--- src/rtl/bcd_share_arbiter_pkg.sv ---
// ---------------------------------------------------------------------------
// bcd_share_arbiter_pkg
// Shared definitions for the BCD share arbiter:
//   BIN_W / BCD_W : operand and result widths of the shared converter
//   MAX_REQ       : widest requester vector the pick function handles
//   state_t       : arbiter FSM states
//   rr_pick()     : round-robin one-hot grant from a request vector
// ---------------------------------------------------------------------------
package bcd_share_arbiter_pkg;

    localparam int BIN_W   = 6;
    localparam int BCD_W   = 8;
    localparam int MAX_REQ = 8;

    typedef enum logic {
        IDLE = 1'b0,
        CONV = 1'b1
    } state_t;

    // Searches upward from ptr, wrapping at n-1 -> 0, and returns a one-hot
    // vector for the first set request. Bits at or above n are never set.
    function automatic logic [MAX_REQ-1:0] rr_pick(
        input logic [MAX_REQ-1:0] req_vec,
        input logic [2:0]         ptr,
        input logic [3:0]         n
    );
        logic [MAX_REQ-1:0] g;
        logic               found;
        logic [3:0]         idx;
        g     = '0;
        found = 1'b0;
        for (int k = 0; k < MAX_REQ; k++) begin
            idx = {1'b0, ptr} + 4'(k);
            if (idx >= n) begin
                idx = idx - n;
            end
            if (!found && (4'(k) < n) && req_vec[idx[2:0]]) begin
                g[idx[2:0]] = 1'b1;
                found       = 1'b1;
            end
        end
        return g;
    endfunction

endpackage

--- src/rtl/bcd_share_arbiter_conv.sv ---
// ---------------------------------------------------------------------------
// bcd_share_arbiter_conv
// Combinational 6-bit binary to two-digit BCD converter.
// Ports:
//   i_bin : binary operand, 0..63
//   o_bcd : {tens, ones}, each nibble 0..9
// ---------------------------------------------------------------------------
module bcd_share_arbiter_conv
    import bcd_share_arbiter_pkg::*;
(
    input  logic [BIN_W-1:0] i_bin,
    output logic [BCD_W-1:0] o_bcd
);

    logic [3:0] w_tens;
    logic [3:0] w_ones;

    // Operand never exceeds 63, so tens fits in one digit.
    always_comb begin
        w_tens = 4'(i_bin / 6'd10);
        w_ones = 4'(i_bin % 6'd10);
        o_bcd  = {w_tens, w_ones};
    end

endmodule

--- src/rtl/bcd_share_arbiter.sv ---
// ---------------------------------------------------------------------------
// bcd_share_arbiter
// Round-robin sharing of one binary-to-BCD converter between NUM_REQ
// requesters, with a registered per-channel BCD result.
// Ports:
//   clk       : system clock, rising edge
//   rst_n     : asynchronous active-low reset
//   req       : per-channel request, held until granted
//   bin_in    : per-channel 6-bit operand, channel i at [6i+5:6i]
//   gnt       : one-hot combinational grant; operand sampled at cycle end
//   bcd_out   : per-channel registered result, channel i at [8i+7:8i]
//   bcd_valid : one-cycle pulse when bcd_out[i] has just been updated
//   busy      : high while a conversion is in flight (CONV state)
// ---------------------------------------------------------------------------
module bcd_share_arbiter
    import bcd_share_arbiter_pkg::*;
#(
    parameter int NUM_REQ = 4
)(
    input  logic                       clk,
    input  logic                       rst_n,
    input  logic [NUM_REQ-1:0]         req,
    input  logic [NUM_REQ*BIN_W-1:0]   bin_in,
    output logic [NUM_REQ-1:0]         gnt,
    output logic [NUM_REQ*BCD_W-1:0]   bcd_out,
    output logic [NUM_REQ-1:0]         bcd_valid,
    output logic                       busy
);

    state_t             r_state;
    state_t             w_state_next;
    logic [2:0]         r_rr_ptr;
    logic [BIN_W-1:0]   r_op_reg;
    logic [2:0]         r_op_ch;

    logic [MAX_REQ-1:0] w_req_ext;
    logic [MAX_REQ-1:0] w_pick;
    logic [2:0]         w_win;
    logic               w_any;
    logic [BIN_W-1:0]   w_sel_bin;
    logic [BCD_W-1:0]   w_conv;
    logic               w_write;

    logic [BCD_W-1:0]   r_bcd   [NUM_REQ];
    logic               r_valid [NUM_REQ];

    // Arbiter: active in both states so back-to-back grants keep the
    // converter busy every cycle.
    always_comb begin
        w_req_ext                = '0;
        w_req_ext[NUM_REQ-1:0]   = req;
        w_pick                   = rr_pick(w_req_ext, r_rr_ptr, 4'(NUM_REQ));
        w_win                    = '0;
        for (int k = 0; k < MAX_REQ; k++) begin
            if (w_pick[k]) begin
                w_win = 3'(k);
            end
        end
        w_any     = |w_pick;
        w_sel_bin = '0;
        for (int k = 0; k < NUM_REQ; k++) begin
            if (w_win == 3'(k)) begin
                w_sel_bin = bin_in[k*BIN_W +: BIN_W];
            end
        end
    end

    // Grant is forced low during reset since it is combinational.
    assign gnt = rst_n ? w_pick[NUM_REQ-1:0] : '0;

    // FSM next-state.
    always_comb begin
        w_state_next = r_state;
        case (r_state)
            IDLE:    w_state_next = w_any ? CONV : IDLE;
            CONV:    w_state_next = w_any ? CONV : IDLE;
            default: w_state_next = IDLE;
        endcase
    end

    always_ff @(posedge clk or negedge rst_n) begin
        if (!rst_n) begin
            r_state  <= IDLE;
            r_rr_ptr <= '0;
            r_op_reg <= '0;
            r_op_ch  <= '0;
        end else begin
            r_state <= w_state_next;
            if (w_any) begin
                r_rr_ptr <= (w_win == 3'(NUM_REQ-1)) ? 3'd0 : w_win + 3'd1;
                r_op_reg <= w_sel_bin;
                r_op_ch  <= w_win;
            end
        end
    end

    assign busy    = (r_state == CONV);
    assign w_write = (r_state == CONV);

    bcd_share_arbiter_conv u_conv (
        .i_bin (r_op_reg),
        .o_bcd (w_conv)
    );

    // Per-channel result registers; the valid pulse lasts exactly the cycle
    // after the write because every non-target channel clears each edge.
    for (genvar gi = 0; gi < NUM_REQ; gi++) begin : g_ch
        always_ff @(posedge clk or negedge rst_n) begin
            if (!rst_n) begin
                r_bcd[gi]   <= '0;
                r_valid[gi] <= 1'b0;
            end else begin
                r_valid[gi] <= w_write && (r_op_ch == 3'(gi));
                if (w_write && (r_op_ch == 3'(gi))) begin
                    r_bcd[gi] <= w_conv;
                end
            end
        end
        assign bcd_out[gi*BCD_W +: BCD_W] = r_bcd[gi];
        assign bcd_valid[gi]              = r_valid[gi];
    end

endmodule

--- config.mk ---
export PLATFORM = asap7
export DESIGN_NAME = bcd_share_arbiter
export DESIGN_NICKNAME = d
export VERILOG_FILES = /design/src/rtl/bcd_share_arbiter_pkg.sv /design/src/rtl/bcd_share_arbiter_conv.sv /design/src/rtl/bcd_share_arbiter.sv
export SDC_FILE = /design/constraint.sdc
export NUM_CORES = 1
export LEC_CHECK = 0
export ABC_AREA = 1
export BUFFER_PORTS_ARGS = -buffer_cell BUFx2_ASAP7_75t_R
export CAP_MARGIN = 5
export CORE_AREA = 1 1 11.3 11.5
export CORNER = TC
export CTS_CLUSTER_DIAMETER = 40
export DETAILED_ROUTE_END_ITERATION = 12
export DIE_AREA = 0 0 12.3 12.5
export PLACE_DENSITY = 0.67
export SLEW_MARGIN = 20
export SYNTH_ARGS = -nofsm -noshare
export SYNTH_HDL_FRONTEND = slang
export SYNTH_SLANG_ARGS = --single-unit
--- constraint.sdc ---
# times in ps, capacitances in fF
create_clock -name clk -period 454 [get_ports clk]
set_clock_uncertainty 15 [all_clocks]
set_input_delay 0 -clock clk [delete_from_list [all_inputs] [get_ports clk]]
set_output_delay 0 -clock clk [all_outputs]
set_load 1 [all_outputs]
==> parameters.txt, run 1 <==
Parameter                              Value

Run status
  Run status    complete, no violations

Timing
  Highest achievable clock rate    2323 MHz
  Hold violation total from the final report    0
  Clock period minus final worst setup slack    approximately 430 ps
  Number of setup violations in the final report    0
  Setup repair after global routing missed its margin    false
  Transition time at the pin with the least slew margin    183.4 ps
  Final WS setup    23.54 ps
  Final period util    94.82%
  Setup TNS    0 ps
  Remaining max-slew budget at the tightest pin    42.70%
  Max-slew violation count    0

Floorplanning
  Core area    105.3 um^2
  Die Width    about 12 um
  Initial Utilization    40.89%
  Top-Level Pins    71
  Height of the die    12.50 um
  Row Count    38
  Die area    153.8 um^2

Synthesis
  Fraction of registers with async set or reset after synthesis    100.0%
  Proportion of synthesized chip area in sequential cells    between 30% and 40%
  Instance count of the mapped netlist    319
  Yosys warns    1
  Mean instance size in the synthesized netlist    0.1349 um^2
  Distinct cell type count after synthesis    27
  Post-synthesis instance area    43.04 um^2
  Number of register bits inferred by synthesis    43
  Flip-flop cell with the highest count after synthesis    DFFASRHQNx1

Drt
  Average wire length per cell after detail routing    1.410 um
  Iteration-0 DRC Markers    40
  Number of design rule violations left after detail routing    0
  Number of nets with antenna violations after routing    0
  Routed vias/inst    5.371
  Iteration count of the initial detailed-routing pass    3
  Aggregate routed wire length    801 um
  Count of vias placed by the detailed router    roughly 3000

Setup path
  Slowest-stage cell, CP    DFFASRHQNx1
  Cells along the critical path    BUFx6f > AND2x2 > OAI21x1 > NAND2x2 > AOI21x1 > NAND3x1 > INVx2 > NOR2x2 > NAND2x2 > BUFx3 > NOR3x1 > AOI21x1 > BUFx2
  Delay of the slowest cell on the worst path    66 ps
  Terminus of the critical flop-to-flop path    r_op_reg[3]$_DFFE_PN0P_
  Worst path depth    13
  Worst setup path class    reg2reg
  Startpoint of the most critical setup path    r_rr_ptr[0]$_DFFE_PN0P_
  Count of buffering cells on the critical path with inverters included    4
  Endpoint class of the critical path    flip-flop
  CP required    around 480 ps
  Register-to-register setup slack    between 20 and 25 ps
  Worst path arrival time    about 460 ps
  Kind of start point of the critical path    flip-flop
  Timing endpoint of the critical path    r_op_reg[3]$_DFFE_PN0P_
  Family with the most delay on the worst path    simple AND/OR/NAND/NOR gates
  Critical register-to-register path startpoint    r_rr_ptr[0]$_DFFE_PN0P_
  Depth of the worst register-to-register path    13
  Largest fanout on the critical path    15

Finish
  Filler cell count in the final layout    between 500 and 600
  Share of cells above drive strength 1    38.62%
  Post-Layout Cell Count    568
  Max reg flops    28
  Most used cells in the layout excluding fill and tap cells    BUFx2 (131), INVx1 (58), NOR2x1 (44), DFFASRHQNx1 (43), TIEHIx1 (43)
  P&R area growth vs syn    30.96%
  Antenna diodes    0
  Leading cell type in the layout, fill and taps excluded    BUFx2
  Number of nets in the layout    between 500 and 600

Placed design
  Port buffer count    66
  Routability Congestion    0.5341
  Placement-stage worst setup slack    19.65 ps
  Cell Count Post-Placement    slightly below 500
  Post-detail-place hpwl    603.2 um

CTS
  Master cell of the clock root buffer    BUFx2
  CTS tree    built
  Clock input transition at the sequential cells of the worst setup and hold paths    around 37 ps
  Later-pin clock latency in the skew report    55 ps
  Number of sinks on the clock net    43
  Clock buffer count from CTS    5
  Largest buffer count on any clock path    2
  CTS H-tree lvls    2

Flow run
  Max-Cap Viols    0

Global routing
  Number of global-route vias before repair    ~3000
  Maximum number of pins on one net before global-route repair    between 40 and 50
  Wire length of the first global-routing pass    1333 um
  All-Layer GR Usage    6.583%
  Remaining global-route overflow    0

Hold path
  Hold/Removal Path Class    in2reg
## cell usage after synthesis (8+ instances only)
cell type / count / area share [%]
NAND3x1: 9 / 3.4
NOR2x2: 12 / 4.1
NAND2x2: 8 / 2.7
NAND2x1: 12 / 2.4
AND2x2: 9 / 1.8
AO21x1: 19 / 3.9
OAI21x1: 24 / 6.5
DFFASRHQNx1: 43 / 38
BUFx2: 12 / 2.0
NOR3x1: 8 / 3.0
AOI21x1: 30 / 8.1
INVx1: 59 / 6.0
NOR2x1: 44 / 8.9
## stage by stage
step / utilization [%] / instance area (um^2) / hold WS (ps)
2_1_floorplan: - / 45.01 / -36.16
3_3_place_gp: 48.27 / 50.81 / 12.85
3_5_place_dp: 48.27 / 50.81 / 12.70
4_1_cts: 52.91 / 55.70 / 6.273
5_1_grt: 53.55 / 56.37 / 6.426
6_report: 53.55 / 56.37 / 6.943
## worst reg2reg max path, stage delays in order (launching register included)
cell,delay [ps]
DFFASRHQNx1,66
BUFx6f,30
AND2x2,35
OAI21x1,20
NAND2x2,23
AOI21x1,43
NAND3x1,24
INVx2,22
NOR2x2,25
NAND2x2,24
BUFx3,32
NOR3x1,23
AOI21x1,15
BUFx2,19
## cell type report
| class | instances | area (um^2) | area share (%) |
|---|---|---|---|
| Timing Repair Buffer | 135 | 10.07 | 17.87 |
| Inverter | 62 | 2.799 | 4.966 |
| Sequential cell | 43 | 16.30 | 28.92 |
| Tap cell | 76 | 2.216 | 3.932 |
| Tie cell | 47 | 2.056 | 3.647 |
| Multi-Input combinational cell | 197 | 22.34 | 39.63 |
| Clock inverter | 2 | 0.1458 | 0.2587 |
| Clock buffer | 6 | 0.4374 | 0.7760 |
## kinds of logic (layout without fill, tap and decap cells)
family	Yosys count	after routing	synth area share (%)
other	2	47	0.2033
AND/OR/NAND/NOR	113	113	29.64
AO/OA/AOI/OAI	78	78	19.68
buffers and inverters	77	205	10.33
flip-flops	43	43	37.87
XOR/XNOR	6	6	2.270
## repair_timing
action | 4_1_cts | 5_1_grt
hold buffers | 59 | 0
setup buffers | 0 | 5
hold endpoints to repair | 49 | 0
endpoints found under the setup margin | 0 | 6
gates resized for setup | 0 | 6
## layer usage
metal	GRT usage [%]	vias up	wire [um]	part of all wire [%]
M7	0	-	0	0
M6	0	0	0	0
M5	1.513	0	17	2.1
M4	2.801	27	79	9.9
M3	13.15	132	398	50
M2	14.71	1618	305	38
M1	-	1274	-	-
## worst min path at each step
stage,startpoint,endpoint,slack [ps],depth (start not counted)
after floorplan,rst_n,bcd_out[0]$_DFFE_PN0P_,-36,0
after global placement,bin_in[0],r_op_reg[0]$_DFFE_PN0P_,13,3
after detailed placement,bin_in[0],r_op_reg[0]$_DFFE_PN0P_,13,3
after CTS,bin_in[9],r_op_reg[3]$_DFFE_PN0P_,6,8
after global routing,bin_in[9],r_op_reg[3]$_DFFE_PN0P_,6,8
final,bin_in[11],r_op_reg[5]$_DFFE_PN0P_,7,8
Power of run 1 is not shown: default switching activity piles up to over one toggle a cycle in this logic, so the estimate is an artifact.
==> run 2: changes to the inputs <==
--- a/config.mk
+++ b/config.mk
@@ -8,11 +8,11 @@
 export ABC_AREA = 1
 export BUFFER_PORTS_ARGS = -buffer_cell BUFx2_ASAP7_75t_R
 export CAP_MARGIN = 5
-export CORE_AREA = 1 1 11.3 11.5
+export CORE_AREA = 1 1 11.8 11
 export CORNER = TC
 export CTS_CLUSTER_DIAMETER = 40
 export DETAILED_ROUTE_END_ITERATION = 12
-export DIE_AREA = 0 0 12.3 12.5
+export DIE_AREA = 0 0 12.8 12
 export PLACE_DENSITY = 0.67
 export SLEW_MARGIN = 20
 export SYNTH_ARGS = -nofsm -noshare
==> run 2 against run 1 <==
Net effect:
- register-to-register slack worse by 5 ps
- maximum frequency fell by 1.1%
- final cell count up 0.35%
- first-iteration DRC count is 7.5% higher
- sequential cell count unchanged
- core utilization rose by 0.98 points
- critical path depth unchanged
- global-route usage is 0.22 points higher
- die area barely moved
- wire length up 3.6%
- sequential share of layout area decreased by 0.30 points
- critical path type unchanged
- critical endpoint is now r_op_reg[4]$_DFFE_PN0P_
==> parameters.txt, run 2 (synthesis gave the netlist of run 1 again) <==
Parameter                              Value

CTS
  Number of sinks on the clock net    43 (unchanged)
  CTS H-tree lvls    2 (unchanged)
  Clock input transition at the sequential cells of the worst setup and hold paths    24 ps (-13 ps)
  Master cell of the clock root buffer    BUFx4
  CTS tree    built
  Clock buffer count from CTS    5 (unchanged)
  Largest buffer count on any clock path    2 (unchanged)
  Number of cells upsized or downsized after cts    0 (unchanged)
  Later-pin clock latency in the skew report    56 ps (about the same)

Finish
  Core occupancy in the finished layout    54.52% (+0.98 points)
  Number of nets in the layout    527 (+1.2%)
  FF/Latch Area    16.30 um^2 (unchanged)
  Most used cells in the layout excluding fill and tap cells    BUFx2 (131), INVx1 (59), NOR2x1 (44), DFFASRHQNx1 (43), TIEHIx1 (43)
  Max reg flops    28 (unchanged)
  P&R area growth vs syn    32.32%
  Share of cells above drive strength 1    38.96% (+0.34 points)
  Final non-filler cell area    56.95 um^2 (+1.0%)
  Antenna diodes    0 (unchanged)
  Filler cell count in the final layout    528 (-1.1%)
  Leading cell type in the layout, fill and taps excluded    BUFx2
  Area occupied by multi-input gates    22.21 um^2 (-0.59%)
  Post-Layout Cell Count    570 (+0.35%)

Global routing
  Remaining global-route overflow    0 (unchanged)
  Wire length of the first global-routing pass    1394 um (+4.6%)
  Maximum number of pins on one net before global-route repair    36 (-18%)
  Number of global-route vias before repair    2993 (+0.64%)
  All-Layer GR Usage    6.799% (+0.22 points)

Setup path
  Worst path arrival time    459 ps (+4 ps)
  Largest fanout on the critical path    15 (unchanged)
  Kind of start point of the critical path    flip-flop
  Worst setup path class    reg2reg
  CP required    478 ps (about the same)
  Endpoint class of the critical path    flip-flop

Timing
  Highest achievable clock rate    2299 MHz (-1.1%)
  Remaining max-slew budget at the tightest pin    52.02% (+9.3 points)
  Hold violation total from the final report    0 (unchanged)
  Transition time at the pin with the least slew margin    153.5 ps (-29.85 ps)
  Number of setup violations in the final report    0 (unchanged)
  Setup repair after global routing missed its margin    false
  Clock period minus final worst setup slack    435.0 ps (+4.578 ps)
  Final period util    95.82% (+1.0 points)
  Hold WS    1.061 ps (-5.882 ps)
  Max-slew violation count    0 (unchanged)

Placed design
  Port buffer count    66 (unchanged)
  Cell Count Post-Placement    491 (-1.0%)
  Routability Congestion    0.5230 (-2.1%)
  Cell area after placement    50.67 um^2 (-0.29%)
  Post-detail-place hpwl    617.5 um (+2.4%)

Hold path
  Hold/Removal Path Class    in2reg

Drt
  Count of vias placed by the detailed router    3152 (+3.3%)
  Detailed-routed wire length on M3    413 um (+3.8%)
  Aggregate routed wire length    830 um (+3.6%)
  Number of design rule violations left after detail routing    0 (unchanged)
  Average wire length per cell after detail routing    1.456 um (+3.3%)
  Length of routed M4 wiring    76 um (-3.8%)
  Number of nets with antenna violations after routing    0 (unchanged)
  Routed vias/inst    5.530 (+2.9%)
  Iteration count of the initial detailed-routing pass    2 (-1)
  M2 Wirelength    310 um (+1.6%)
  Iteration-0 DRC Markers    43 (+7.5%)

Floorplanning
  Height of the die    12 um (-4.0%)
  Initial Utilization    41.21% (+0.32 points)
  Row Count    36 (-5.3%)
  Core area    104.5 um^2 (-0.78%)
  Die Width    12.80 um (+4.1%)
  Top-Level Pins    71 (unchanged)
  Die area    153.6 um^2 (about the same)

Flow run
  Max-Cap Viols    0 (unchanged)

Run status
  Run status    complete, no violations
-- run 2: cell count changes in the layout (fill, tap and decap cells not counted), sizes merged --
cell / delta
INV: -1
BUF: +7
-- run 2: cell type report --
class                      count  share of cell area, %
timing repair buffer         141                  18.51
inverter                      62                  4.890
clock buffer                   7                  1.562
tie                           47                  3.610
sequential                    43                  28.62
clock inverter                 1                 0.1280
multi-input combinational    197                  38.99
tap                           72                  3.687
-- run 2: worst paths after layout --
| path | slack, ps | startpoint | endpoint | cells past startpoint |
|---|---|---|---|---|
| worst max-delay path | 19 | r_rr_ptr[0]$_DFFE_PN0P_ | r_op_reg[4]$_DFFE_PN0P_ | 13 |
| worst min register to register | 54 | bcd_out[10]$_DFFE_PN0P_ | bcd_out[10]$_DFFE_PN0P_ | 3 |
| worst max register to register | 19 | r_rr_ptr[0]$_DFFE_PN0P_ | r_op_reg[4]$_DFFE_PN0P_ | 13 |
| min in group asynchronous | 2 | rst_n | r_op_reg[2]$_DFFE_PN0P_ | 6 |
| max in group asynchronous | 319 | rst_n | bcd_out[25]$_DFFE_PN0P_ | 7 |
| worst min-delay path | 1 | bin_in[18] | r_op_reg[0]$_DFFE_PN0P_ | 6 |
-- run 2: what timing repair did --
item,CTS,global route
setup buffers,2,4
hold buffers,65,0
hold endpoints to repair,49,0
setup endpoints to repair,2,6
pin swaps,0,1
-- run 2: stage by stage --
stage / TNS, ps / setup slack, ps
6_report: 0 / 18.96
5_1_grt: 0 / 3.310
4_1_cts: 0 / 4.386
3_5_place_dp: -15.62 / -11.35
3_3_place_gp: 0 / 1.995
2_1_floorplan: 0 / 32.08
-- run 2: per-layer routing --
metal  part of all wire [%]  GRT usage, %
M7                        0             0
M2                       37         15.24
M6                        0             0
M4                      9.2         2.610
M3                       50         13.59
M5                      3.5         1.788
-- run 2: critical path, stage by stage (launching register included) --
cell         delay, ps
DFFASRHQNx1         64
BUFx6f              31
XNOR2x2             37
OAI21x1             20
NAND2x2             20
NOR2x2              32
NAND3x1             36
INVx2               21
NOR2x2              29
NAND2x2             30
NOR2x2              26
BUFx6f              26
NOR2x2              11
AOI21x1             12
Power of run 2 is left out for the same reason.
==> run 3: changes to the inputs <==
--- a/config.mk
+++ b/config.mk
@@ -8,12 +8,13 @@
 export ABC_AREA = 1
 export BUFFER_PORTS_ARGS = -buffer_cell BUFx2_ASAP7_75t_R
 export CAP_MARGIN = 5
-export CORE_AREA = 1 1 11.8 11
+export CORE_AREA = 1 1 11.5 10.6
 export CORNER = TC
+export CTS_BUF_LIST = BUFx4_ASAP7_75t_R
 export CTS_CLUSTER_DIAMETER = 40
 export DETAILED_ROUTE_END_ITERATION = 12
-export DIE_AREA = 0 0 12.8 12
-export PLACE_DENSITY = 0.67
+export DIE_AREA = 0 0 12.5 11.6
+export PLACE_DENSITY = 0.71
 export SLEW_MARGIN = 20
 export SYNTH_ARGS = -nofsm -noshare
 export SYNTH_HDL_FRONTEND = slang
==> run 3 against run 2 <==
Net effect:
- design area fell by 0.23%
- wire length rose by 1.2%
- global-route usage rose by 0.61 points
==> parameters.txt, run 3 (synthesis gave the netlist of run 1 again) <==
Parameter                              Value

Drt
  Iteration count of the initial detailed-routing pass    4 (+2)
  Count of vias placed by the detailed router    3172 (+0.63%)
  Number of nets with antenna violations after routing    0 (unchanged)
  Iteration-0 DRC Markers    61 (+42%)
  Number of design rule violations left after detail routing    0 (unchanged)
  Aggregate routed wire length    840 um (+1.2%)
  Average wire length per cell after detail routing    1.474 um (+1.2%)
  Routed vias/inst    5.565 (+0.63%)

Finish
  Max reg flops    28 (unchanged)
  Post-Layout Cell Count    570 (unchanged)
  P&R area growth vs syn    32.01%
  Antenna diodes    0 (unchanged)
  Share of cells above drive strength 1    39.20% (+0.24 points)
  Filler cell count in the final layout    491 (-7.0%)
  Number of nets in the layout    529 (+0.38%)
  Most used cells in the layout excluding fill and tap cells    BUFx2 (133), INVx1 (59), NOR2x1 (44), DFFASRHQNx1 (43), TIEHIx1 (43)
  Leading cell type in the layout, fill and taps excluded    BUFx2

Setup path
  Endpoint class of the critical path    flip-flop
  Largest fanout on the critical path    15 (unchanged)
  Count of buffering cells on the critical path with inverters included    3 (unchanged)
  Cells along the critical path    BUFx6f > XNOR2x2 > OAI21x1 > NAND2x2 > NOR2x2 > NAND3x1 > INVx2 > NOR2x2 > NAND2x2 > NOR2x2 > BUFx3 > NOR2x2 > AOI21x1
  CP required    481 ps (+3 ps)
  Worst setup path class    reg2reg
  Most Frequent Cell on Critical Path    NOR2x2
  Slowest-stage cell, CP    DFFASRHQNx1
  Family with the most delay on the worst path    simple AND/OR/NAND/NOR gates
  Delay of the slowest cell on the worst path    63 ps (about the same)
  Worst path arrival time    455 ps (-3 ps)
  Kind of start point of the critical path    flip-flop

Floorplanning
  Height of the die    11.60 um (-3.3%)
  Core area    98.49 um^2 (-5.7%)
  Initial Utilization    43.70% (+2.5 points)
  Row Count    35 (-2.8%)
  Top-Level Pins    71 (unchanged)
  Die area    145.0 um^2 (-5.6%)
  Die Width    12.50 um (-2.3%)

Placed design
  Routability Congestion    0.5325 (+1.8%)
  Post-detail-place hpwl    604.7 um (-2.1%)
  Cell Count Post-Placement    489 (-0.41%)
  Port buffer count    66 (unchanged)

Global routing
  Global Route M2 Usage    15.88% (+0.64 points)
  Wire length of the first global-routing pass    1416 um (+1.6%)
  GRT M3 Usage    15.03% (+1.4 points)
  Number of global-route vias before repair    3127 (+4.5%)
  GR M4 Demand/Resource    3.114% (+0.50 points)
  Remaining global-route overflow    0 (unchanged)
  Maximum number of pins on one net before global-route repair    44 (+22%)
  Most utilized layer in the global route result    M2
  All-Layer GR Usage    7.406% (+0.61 points)

Timing
  Transition time at the pin with the least slew margin    187.5 ps (+33.98 ps)
  Number of setup violations in the final report    0 (unchanged)
  Setup repair after global routing missed its margin    false
  Highest achievable clock rate    2333 MHz (+1.5%)
  Remaining max-slew budget at the tightest pin    41.40% (-11 points)
  Hold violation total from the final report    0 (unchanged)
  Clock period minus final worst setup slack    428.7 ps (-6.336 ps)
  Final period util    94.43% (-1.4 points)
  Max-slew violation count    0 (unchanged)

CTS
  Clock buffer count from CTS    5 (unchanged)
  Number of sinks on the clock net    43 (unchanged)
  CTS H-tree lvls    2 (unchanged)
  Later-pin clock latency in the skew report    57 ps (about the same)
  Master cell of the clock root buffer    BUFx4
  Clock input transition at the sequential cells of the worst setup and hold paths    25 ps (about the same)
  CTS tree    built
  Largest buffer count on any clock path    2 (unchanged)

Flow run
  Max-Cap Viols    0 (unchanged)

Hold path
  Hold/Removal Path Class    in2reg

Run status
  Run status    complete, no violations
## run 3: cell types whose count changed in the layout (fill, tap and decap cells not counted)
cell    delta
INVx4      +2
BUFx10     -1
INVx3      -1
BUFx8      -1
INVx2      +1
BUFx2      +2
## run 3: tightest hold or removal path, delay by kind of cell
| kind | cells | cell delay (ps) |
|---|---|---|
| AOI/OAI and AO/OA | 3 | 24 |
| buffers and inverters | 5 | 74 |
## run 3: worst paths after layout
path	start	to	slack, ps	cells past startpoint
min in group asynchronous	rst_n	bcd_out[18]$_DFFE_PN0P_	27	5
hold reg to reg	bcd_out[17]$_DFFE_PN0P_	bcd_out[17]$_DFFE_PN0P_	54	3
max in group asynchronous	rst_n	r_op_reg[2]$_DFFE_PN0P_	356	5
setup / recovery	r_rr_ptr[0]$_DFFE_PN0P_	r_op_reg[0]$_DFFE_PN0P_	25	13
hold / removal	bin_in[9]	r_op_reg[3]$_DFFE_PN0P_	10	8
setup reg to reg	r_rr_ptr[0]$_DFFE_PN0P_	r_op_reg[0]$_DFFE_PN0P_	25	13
## run 3: metal layers
metal / up-vias / wire length, um
M1: 1293 / -
M2: 1697 / 293
M3: 153 / 425
M4: 29 / 92
M5: 0 / 29
M6: 0 / 0
M7: - / 0
## run 3: cell type report
type | instances | area (um^2) | share of cell area (%)
timing repair buffer | 143 | 10.69 | 18.81
tie | 47 | 2.056 | 3.618
multi-input combinational | 197 | 22.21 | 39.08
sequential | 43 | 16.30 | 28.69
clock inverter | 3 | 0.2333 | 0.4106
inverter | 62 | 2.785 | 4.901
tap | 70 | 2.041 | 3.593
clock buffer | 5 | 0.5103 | 0.8981
## run 3: what timing repair did
item | CTS | global route
endpoints found under the hold margin | 49 | 0
gates resized for setup | 0 | 0
hold buffers | 67 | 0
endpoints found under the setup margin | 0 | 10
setup buffers | 0 | 6
## run 3: stage by stage
step	utilization [%]	hold slack, ps	TNS [ps]	cell area, um^2	worst slack, ps
after floorplan	-	-36.16	0	45.01	32.08
after global routing	57.69	9.498	0	56.82	11.13
after detailed placement	51.38	12.89	-1.320	50.61	-1.320
after global placement	51.38	12.56	0	50.61	9.209
after CTS	57.10	6.616	0	56.24	2.186
final	57.69	9.874	0	56.82	25.30
Power of run 3 is left out for the same reason.
